==> config.mk <==
export PLATFORM = asap7
export DESIGN_NAME = riscv_bp_track_flat
export DESIGN_NICKNAME = d
export VERILOG_FILES = /design/src/rtl/riscv_bp_track_pkg.sv /design/src/rtl/riscv_bp_track_if.sv /design/src/rtl/riscv_bp_track_sat_cnt.sv /design/src/rtl/riscv_bp_track.sv /design/src/flat_wrapper.sv
export SDC_FILE = /design/constraint.sdc
export NUM_CORES = 1
export LEC_CHECK = 0
export ABC_AREA = 1
export BUFFER_PORTS_ARGS = -buffer_cell BUFx2_ASAP7_75t_R
export CAP_MARGIN = 20
export CORE_ASPECT_RATIO = 2
export CORE_MARGIN = 0.75
export CORE_UTILIZATION = 52
export CORNER = BC
export CTS_BUF_LIST = BUFx8_ASAP7_75t_R
export DETAILED_ROUTE_END_ITERATION = 16
export GPL_TIMING_DRIVEN = 0
export PLACE_DENSITY = 0.74
export SYNTH_ARGS = -nofsm -noshare
export SYNTH_HDL_FRONTEND = slang
export SYNTH_SLANG_ARGS = --single-unit
==> constraint.sdc <==
# times in ps, capacitances in fF
create_clock -name clk_i -period 270 [get_ports clk_i]
set_input_delay 27 -clock clk_i [delete_from_list [all_inputs] [get_ports clk_i]]
set_output_delay 27 -clock clk_i [all_outputs]
set_load 5 [all_outputs]
==> src/rtl/riscv_bp_track_pkg.sv <==
// riscv_bp_track_pkg: shared types and constants for the branch-prediction
// tracking slice.
//   bp_pred_t - 2-bit correlating-predictor counter value.
//   BP_*      - counter states in the predictor's 00<->01<->11<->10 walk.
//               Bit 1 is the predicted direction (1 = taken).
package riscv_bp_track_pkg;

  typedef logic [1:0] bp_pred_t;

  localparam bp_pred_t BP_STRONG_NT = 2'b00;
  localparam bp_pred_t BP_WEAK_NT   = 2'b01;
  localparam bp_pred_t BP_WEAK_T    = 2'b11;
  localparam bp_pred_t BP_STRONG_T  = 2'b10;

  // Predicted direction carried by a counter value.
  function automatic logic bp_dir(bp_pred_t p);
    return p[1];
  endfunction

endpackage

==> src/rtl/riscv_bp_track_if.sv <==
// riscv_bp_track_if: branch-unit resolution bus between the tracker and the
// branch unit / predictor write port.
//   ex_branch_i, ex_btaken_i  branch unit -> tracker (EX branch, outcome)
//   bu_bp_*_o, bu_mispredict_o tracker -> predictor update side
// slave  = tracker side, master = branch-unit side.
interface riscv_bp_track_if
  import riscv_bp_track_pkg::*;
#(
  parameter int BP_GLOBAL_BITS = 2
);
  logic                      ex_branch_i;
  logic                      ex_btaken_i;
  logic [BP_GLOBAL_BITS-1:0] bu_bp_history_o;
  bp_pred_t                  bu_bp_predict_o;
  logic                      bu_bp_btaken_o;
  logic                      bu_bp_update_o;
  logic                      bu_mispredict_o;

  modport slave (
    input  ex_branch_i, ex_btaken_i,
    output bu_bp_history_o, bu_bp_predict_o, bu_bp_btaken_o,
           bu_bp_update_o, bu_mispredict_o
  );

  modport master (
    output ex_branch_i, ex_btaken_i,
    input  bu_bp_history_o, bu_bp_predict_o, bu_bp_btaken_o,
           bu_bp_update_o, bu_mispredict_o
  );
endinterface

==> src/rtl/riscv_bp_track_sat_cnt.sv <==
// riscv_sat_cnt: W-bit saturating event counter.
//   clk_i, rst_ni  clock, async active-low reset
//   clr_i          synchronous clear, wins over inc_i
//   inc_i          count one event; sticks at all-ones
//   cnt_o          current count
module riscv_sat_cnt #(
  parameter int W = 32
) (
  input  logic         clk_i,
  input  logic         rst_ni,
  input  logic         clr_i,
  input  logic         inc_i,
  output logic [W-1:0] cnt_o
);
  localparam logic [W-1:0] ONE = {{(W-1){1'b0}}, 1'b1};

  logic [W-1:0] cnt_q, cnt_d;

  always_comb begin
    cnt_d = cnt_q;
    if (clr_i)                 cnt_d = '0;
    else if (inc_i && !(&cnt_q)) cnt_d = cnt_q + ONE;
  end

  always_ff @(posedge clk_i or negedge rst_ni) begin
    if (!rst_ni) cnt_q <= '0;
    else         cnt_q <= cnt_d;
  end

  assign cnt_o = cnt_q;
endmodule

==> src/rtl/riscv_bp_track.sv <==
// riscv_bp_track: carries predictor bits from the prediction RAM through ID
// and EX, keeps the global history register, drives the predictor update at
// branch resolution and counts branches / mispredicts.
//   clk_i, rst_ni          clock, async active-low reset
//   bp_bp_predict_i        predictor RAM output, aligned with the ID instruction
//   id_valid_i/id_stall_i  ID stage state
//   ex_stall_i             EX stage stall
//   pipe_flush_i           kill ID and EX contents
//   bu                     branch-unit resolution bus (slave side)
//   id_bp_predict_o        prediction of the instruction currently in ID
//   cnt_clr_i              clear both statistics counters
//   branch_cnt_o           resolved branches (saturating)
//   mispredict_cnt_o       mispredicted branches (saturating)
module riscv_bp_track
  import riscv_bp_track_pkg::*;
#(
  parameter int XLEN           = 32,
  parameter int HAS_BPU        = 0,
  parameter int BP_GLOBAL_BITS = 2,
  parameter int CNT_BITS       = 32
) (
  input  logic                clk_i,
  input  logic                rst_ni,
  input  bp_pred_t            bp_bp_predict_i,
  input  logic                id_valid_i,
  input  logic                id_stall_i,
  input  logic                ex_stall_i,
  input  logic                pipe_flush_i,
  riscv_bp_track_if.slave     bu,
  output bp_pred_t            id_bp_predict_o,
  input  logic                cnt_clr_i,
  output logic [CNT_BITS-1:0] branch_cnt_o,
  output logic [CNT_BITS-1:0] mispredict_cnt_o
);

  if (XLEN < 1 || BP_GLOBAL_BITS < 1) begin : g_bad_param
    $error("riscv_bp_track: XLEN and BP_GLOBAL_BITS must be >= 1");
  end

  localparam logic BPU_ON = (HAS_BPU != 0);

  bp_pred_t                  bp_in, id_out;
  bp_pred_t                  id_pred_q, id_pred_d, ex_pred_q, ex_pred_d;
  logic                      id_fresh_q;
  logic                      ex_valid_q, ex_valid_d;
  logic [BP_GLOBAL_BITS-1:0] ghr_q, ghr_d, ghr_shift;
  logic                      resolve, mispredict;

  // With the predictor absent every prediction reads as strongly not-taken.
  assign bp_in  = BPU_ON ? bp_bp_predict_i : BP_STRONG_NT;
  // The RAM output is only valid in the first ID cycle; afterwards the copy
  // latched from that cycle is used, so long ID stalls keep the right bits.
  assign id_out = id_fresh_q ? bp_in : id_pred_q;

  assign resolve    = ex_valid_q & bu.ex_branch_i & ~ex_stall_i;
  assign mispredict = resolve & (bp_dir(ex_pred_q) ^ bu.ex_btaken_i);

  if (BP_GLOBAL_BITS == 1) begin : g_ghr1
    assign ghr_shift = bu.ex_btaken_i;
  end else begin : g_ghrn
    assign ghr_shift = {ghr_q[BP_GLOBAL_BITS-2:0], bu.ex_btaken_i};
  end

  always_comb begin
    id_pred_d  = id_out;
    ex_valid_d = ex_valid_q;
    ex_pred_d  = ex_pred_q;
    ghr_d      = ghr_q;
    if (pipe_flush_i) begin
      id_pred_d  = BP_STRONG_NT;
      ex_valid_d = 1'b0;
      ex_pred_d  = BP_STRONG_NT;
    end else if (!ex_stall_i && id_stall_i) begin
      ex_valid_d = 1'b0;                // bubble into EX
    end else if (!ex_stall_i) begin
      ex_valid_d = id_valid_i;
      ex_pred_d  = id_out;
    end
    // History uses the pre-flush EX content; it is never rolled back.
    if (resolve && BPU_ON) ghr_d = ghr_shift;
  end

  always_ff @(posedge clk_i or negedge rst_ni) begin
    if (!rst_ni) begin
      id_pred_q  <= BP_STRONG_NT;
      id_fresh_q <= 1'b0;
      ex_valid_q <= 1'b0;
      ex_pred_q  <= BP_STRONG_NT;
      ghr_q      <= '0;
    end else begin
      id_pred_q  <= id_pred_d;
      id_fresh_q <= ~id_stall_i;
      ex_valid_q <= ex_valid_d;
      ex_pred_q  <= ex_pred_d;
      ghr_q      <= ghr_d;
    end
  end

  assign id_bp_predict_o    = id_out;
  assign bu.bu_bp_history_o = ghr_q;
  assign bu.bu_bp_predict_o = ex_pred_q;
  assign bu.bu_bp_btaken_o  = bu.ex_btaken_i;
  assign bu.bu_bp_update_o  = resolve & BPU_ON;
  assign bu.bu_mispredict_o = mispredict;

  riscv_sat_cnt #(.W(CNT_BITS)) u_branch_cnt (
    .clk_i (clk_i), .rst_ni (rst_ni), .clr_i (cnt_clr_i),
    .inc_i (resolve), .cnt_o (branch_cnt_o)
  );

  riscv_sat_cnt #(.W(CNT_BITS)) u_mispredict_cnt (
    .clk_i (clk_i), .rst_ni (rst_ni), .clr_i (cnt_clr_i),
    .inc_i (mispredict), .cnt_o (mispredict_cnt_o)
  );

endmodule

==> src/flat_wrapper.sv <==
// flat-port wrapper written by rule: the top's interface ports become plain ports
module riscv_bp_track_flat import riscv_bp_track_pkg::*;
#(
  parameter int XLEN           = 32,
  parameter int HAS_BPU        = 0,
  parameter int BP_GLOBAL_BITS = 2,
  parameter int CNT_BITS       = 32
)
  (clk_i, rst_ni, bp_bp_predict_i, id_valid_i, id_stall_i, ex_stall_i, pipe_flush_i, id_bp_predict_o, cnt_clr_i, branch_cnt_o, mispredict_cnt_o, bu_ex_branch_i, bu_ex_btaken_i, bu_bu_bp_history_o, bu_bu_bp_predict_o, bu_bu_bp_btaken_o, bu_bu_bp_update_o, bu_bu_mispredict_o);
  riscv_bp_track_if #(.BP_GLOBAL_BITS(BP_GLOBAL_BITS)) bu_i ();
  input  logic clk_i;
  input  logic rst_ni;
  input  bp_pred_t bp_bp_predict_i;
  input  logic id_valid_i;
  input  logic id_stall_i;
  input  logic ex_stall_i;
  input  logic pipe_flush_i;
  output bp_pred_t id_bp_predict_o;
  input  logic cnt_clr_i;
  output logic [CNT_BITS-1:0] branch_cnt_o;
  output logic [CNT_BITS-1:0] mispredict_cnt_o;
  input wire logic [$bits(bu_i.ex_branch_i)-1:0] bu_ex_branch_i;
  input wire logic [$bits(bu_i.ex_btaken_i)-1:0] bu_ex_btaken_i;
  output wire logic [$bits(bu_i.bu_bp_history_o)-1:0] bu_bu_bp_history_o;
  output wire logic [$bits(bu_i.bu_bp_predict_o)-1:0] bu_bu_bp_predict_o;
  output wire logic [$bits(bu_i.bu_bp_btaken_o)-1:0] bu_bu_bp_btaken_o;
  output wire logic [$bits(bu_i.bu_bp_update_o)-1:0] bu_bu_bp_update_o;
  output wire logic [$bits(bu_i.bu_mispredict_o)-1:0] bu_bu_mispredict_o;
  assign bu_i.ex_branch_i = bu_ex_branch_i;
  assign bu_i.ex_btaken_i = bu_ex_btaken_i;
  assign bu_bu_bp_history_o = bu_i.bu_bp_history_o;
  assign bu_bu_bp_predict_o = bu_i.bu_bp_predict_o;
  assign bu_bu_bp_btaken_o = bu_i.bu_bp_btaken_o;
  assign bu_bu_bp_update_o = bu_i.bu_bp_update_o;
  assign bu_bu_mispredict_o = bu_i.bu_mispredict_o;
  riscv_bp_track #(.XLEN(XLEN), .HAS_BPU(HAS_BPU), .BP_GLOBAL_BITS(BP_GLOBAL_BITS), .CNT_BITS(CNT_BITS)) u_core (.clk_i(clk_i), .rst_ni(rst_ni), .bp_bp_predict_i(bp_bp_predict_i), .id_valid_i(id_valid_i), .id_stall_i(id_stall_i), .ex_stall_i(ex_stall_i), .pipe_flush_i(pipe_flush_i), .bu(bu_i), .id_bp_predict_o(id_bp_predict_o), .cnt_clr_i(cnt_clr_i), .branch_cnt_o(branch_cnt_o), .mispredict_cnt_o(mispredict_cnt_o));
endmodule
### After elaboration in Yosys (flattened, before gate mapping)

Index checks and enable logic that the tools add are counted.

* $add $sub $neg: 2
* equality and inequality tests: 3
* multiplexer cells: 12
* bitwise gates (word level): 6
* reduce and logical (&&, ||, !) cells: 11

Operator list (count)
* 32-bit 2-to-1 mux: 4
* 32-bit by 1-bit adder with 32-bit output (second input constant): 2
* 32-bit AND reduction: 2
* 2-bit 2-to-1 mux: 5
* 2-bit nonzero test: 2
* 1-bit bitwise AND: 3
* 1-bit logical AND: 3
* 1-bit logical NOT: 3
* 1-bit 2-to-1 mux: 3
* 3-bit by 1-bit != test with 1-bit output (second input constant): 1
* 2-bit by 1-bit != test with 1-bit output (second input constant): 1
* 2-bit != test (second input constant): 1
* 1-bit inverter: 2
* 2-bit AND reduction: 1
* 1-bit XOR: 1

* flip-flop bits (word level): 70
* input bits: 11
* output and inout port bits: 73
* logic and storage cells: 40

### Longest topological paths before layout

* word-level depth: 6
* depth in mapped cells: 11
* depth with buffers taken out: 8

### Hierarchy

A second synthesis with hierarchy kept.

* cells, all modules: 722
* area total of the unflattened synthesis: 90.760 µm²

By module, submodules not included
* riscv_sat_cnt: times used 2, cells an instance 342, area an instance 42.719 µm², seq. area each 12.131 µm²
* riscv_bp_track: times used 1, cells an instance 38, area an instance 5.322 µm², seq. area each 2.274 µm²

### Worst setup path after synthesis

OpenSTA, ideal clock, no wires.

* kind: register -> register
* start: register u_core.u_mispredict_cnt.cnt_q[4] (netlist: u_core.u_mispredict_cnt.cnt_o[4])
* end: register u_core.u_mispredict_cnt.cnt_q[11] (netlist: u_core.u_mispredict_cnt.cnt_o[11])
* library setup time: 15.1 ps
* data arrival time: 221.0 ps
* required time: 254.9 ps
* path slack: 33.9 ps
* stages on the path, launching flop included: 10
* path buffers: 1
* clock period less this slack: 236.1 ps
* cell sequence: DFFASRHQNx1 NOR2x1 NAND2x1 NOR2x2 NAND2x2 OAI21x1 INVx3 NAND2x2 BUFx6f OAI21x1

* cells in the longest elaborated chain, start to end: 4
* elaborated cells between the ends (all ways): 7
* classes of those cells: add/sub (1); mux (2); reduce/logical (4)

RTL lines
* start: declaration: RTL line riscv_bp_track_sat_cnt.sv:17 `logic [W-1:0] cnt_q, cnt_d;`
* start signal: assignment: RTL line riscv_bp_track_sat_cnt.sv:27 `else cnt_q <= cnt_d;`
* branches (longest 4 deep; another with 32-bit by 1-bit adder with 32-bit output)

Several ways; the timed one is not identified. The select of a mux whose other input is x is not followed.
A chain may end at the register's enable or synchronous reset.

### Worst setup path after layout

* start: register u_core.u_branch_cnt.cnt_q[16] (netlist: u_core.u_branch_cnt.cnt_o[16])
* end: register u_core.u_branch_cnt.cnt_q[29] (netlist: u_core.u_branch_cnt.cnt_o[29])

* cells in the longest elaborated chain, start to end: 4
* elaborated cells between the ends (all ways): 7
* classes of those cells: add/sub (1); mux (2); reduce/logical (4)

RTL lines (RTL line)
* start: declaration: riscv_bp_track_sat_cnt.sv:17
* start signal: assignment: riscv_bp_track_sat_cnt.sv:27
* branches (longest 4 deep; another with 32-bit by 1-bit adder with 32-bit output)

Several ways; the timed one is not identified. The select of a mux whose other input is x is not followed.

==> impl_metrics.env <==
export IMPL_worstPathRequired_ps=298
export IMPL_final_net_count=882
export IMPL_synth_top_area_cell="DFFASRHQNx1"
export IMPL_cp_end_kind="flip-flop"
export IMPL_path_max_fanout=10
export IMPL_n_antenna_cell=0
export IMPL_drive_gt1_frac=0.2317
export IMPL_rsz0062_at_grt="false"
export IMPL_synth_area_per_cell_um2=0.1240
export IMPL_grtUsageTotal=0.1179
export IMPL_ys_ff_latch=70
export IMPL_synth_seq_area_share=0.3027
export IMPL_crit_type="reg -> reg"
export IMPL_grt_pass1_wl_um=3055
export IMPL_grt_max_degree=71
export IMPL_fmax_ghz=3.837
export IMPL_ir_drop_mv=3.111
export IMPL_setup_viol=0
export IMPL_slew_headroom=0.6195
export IMPL_place_hpwl_um=1595
export IMPL_status="completed"
export IMPL_grt_overflow=0
export IMPL_synthFlopType="DFFASRHQNx1"
export IMPL_hold_path_startpoint="id_stall_i"
export IMPL_fp_dieH_um=19.86
export IMPL_async_reset_ff_frac=1.000
export IMPL_report_final_slew_viol_count=0
export IMPL_clock_sinks=70
export IMPL_num_vias=6179
export IMPL_start_util=0.5310
export IMPL_drc=0
export IMPL_worst_pin_slew_ps=121.8
export IMPL_core_um2=165.1
export IMPL_antenna_left=0
export IMPL_m4_length_um=105
export IMPL_post_route_period_util=0.9652
export IMPL_worstHoldPathType="in -> reg"
export IMPL_drtIter0Drc=111
export IMPL_fin_tns_setup_ps=0
export IMPL_ioPinCount=84
export IMPL_whs_ps=2.823
export IMPL_yosysUniqueCellTypes=27
export IMPL_layout_common_cells="NAND2x1 (150), NOR2x1 (117), INVx1 (99)"
export IMPL_crit_start="u_core.u_branch_cnt.cnt_o[16]"
export IMPL_cts_root_buf="BUFx8"
export IMPL_htreeDepth=3
export IMPL_cp_data_arrival_time_ps=289
export IMPL_dieArea_um2=212.1
export IMPL_die_w_um=10.68
export IMPL_power_density_nw_per_um2=6081
export IMPL_clkTransAtPathRegs_ps=13
export IMPL_post_drt_wl_per_cell_um=1.941
export IMPL_gp_congestion=0.5770
export IMPL_area_growth_pct=17.61
export IMPL_avgViaCountPerCell=6.118
export IMPL_first_global_vias=6168
export IMPL_worstSkewPairLatency_ps=42
export IMPL_maxCapViolations=0
export IMPL_post_route_util=0.6245
export IMPL_yosysWarnings=1
export IMPL_layout_commonest_cell="NAND2x1"
export IMPL_routed_wl_um=1960
export IMPL_synth_area_leaders="DFFASRHQNx1 (30%), NAND2x1 (15%), NOR2x1 (12%), NAND3x1 (10%), OAI21x1 (9.2%)"
export IMPL_syn_instance_count=707
export IMPL_finClkSkew_ps=2.863
export IMPL_startpoint_type="flip-flop"
export IMPL_post_cts_resized=0
export IMPL_syn_area_um2=87.66
export IMPL_drt_pass1_iter_count=3
export IMPL_clockBufferDepth=2
export IMPL_leakage_uw=0.05295
export IMPL_m3WireLength_um=1237
export IMPL_rows=67
export IMPL_fin_crit_ps=260.6
export IMPL_cts_tree="done"
export IMPL_numCtsBuffers=9
export IMPL_m2_length_um=555
export IMPL_worstReg2RegStart="u_core.u_branch_cnt.cnt_o[16]"
export IMPL_finalHoldViolCount=0
export IMPL_io_buffers=77
export IMPL_synth_top_cell_area_share=0.3027
==> sequential cells by signal (all words and copies together), names as in the netlist <==
signal	cells
u_core.u_mispredict_cnt.cnt_o	32
u_core.bu.bu_bp_predict_o	2
u_core.u_branch_cnt.cnt_o	32
u_core.id_fresh_q	1
u_core.ex_valid_q	1
u_core.id_pred_q	2
==> layout make-up <==
cell class / count / area (um^2)
fill: 951 / 61.99
clock buffer: 9 / 1.575
timing repair buffer: 82 / 6.269
tap: 134 / 3.907
sequential: 70 / 26.54
tie: 73 / 3.193
inverter: 102 / 4.520
buffer: 28 / 2.449
clock inverter: 7 / 0.5832
multi-input combinational: 505 / 54.06
==> logic make-up after synthesis <==
group	count (synthesis)	share of synthesized area
compound gates	108	0.1414
other cells	2	0.0009980
simple gates	369	0.4242
flops	70	0.3027
buf+inv	130	0.07951
xor+xnor	28	0.05123
==> per-layer routing <==
layer  share of wire  global-route usage  up-vias
M1                 -                   -     2419
M2              0.28              0.1983     3454
M3              0.63              0.3070      243
M4             0.054             0.02117       63
M5             0.031             0.02966        0
M6                 0                   0        0
M7                 0                   0        -
==> critical path, cell delays in order (launching register included) <==
cell         delay (ps)
DFFASRHQNx1          59
NOR2x1               22
NAND2x1              21
NOR2x1               22
NAND2x1              23
OAI21x1              11
BUFx6f               19
NAND2x2              14
INVx2                15
BUFx6f               21
OAI21x1              12
==> what timing repair did <==
item / CTS / global route
hold endpoints to repair: 1 / 0
hold buffers: 1 / 0
setup buffers: 0 / 3
endpoints found under the setup margin: 0 / 10
==> metrics by stage <==
stage / worst slack (ps) / instances / area, um^2 / power (uW)
6_report: 9.404 / 1010 / 103.1 / 627.0
5_1_grt: 0.5132 / 1010 / 103.1 / 645.8
4_1_cts: 6.413 / 1006 / 102.5 / 627.5
3_5_place_dp: 10.34 / 989 / 100.3 / 293.9
3_3_place_gp: 10.08 / 989 / 100.3 / 293.4
2_1_floorplan: 33.93 / 778 / 90.76 / 275.7
==> where the power goes <==
| group | switching (uW) | total (uW) | internal, uW |
|---|---|---|---|
| Combinational | 53.4 | 71.2 | 17.7 |
| Sequential | 3.10 | 220 | 217 |
| Clock | 170 | 336 | 166 |
| Total | 227 | 627 | 400 |
==> worst paths after layout <==
path                                                           to  cells past startpoint  slack (ps)
worst min register to register   u_core.u_mispredict_cnt.cnt_o[8]                      1          47
worst min-delay path                            u_core.id_fresh_q                      3           3
min in group asynchronous       u_core.u_mispredict_cnt.cnt_o[22]                      1           7
worst max-delay path                u_core.u_branch_cnt.cnt_o[29]                     10           9
worst max register to register      u_core.u_branch_cnt.cnt_o[29]                     10           9
max in group asynchronous                       u_core.id_fresh_q                      2         188
==> cells in the mapped netlist (all sizes together), types with 6 or more instances <==
cell type / count
NAND3: 55
NAND2: 156
AO21: 6
OAI21: 69
AOI21: 26
INV: 102
OA21: 6
XOR2: 27
BUF: 28
DFFASRHQN: 70
NOR2: 121
AND2: 25
Note: power is estimated with default switching activity, not from simulation.
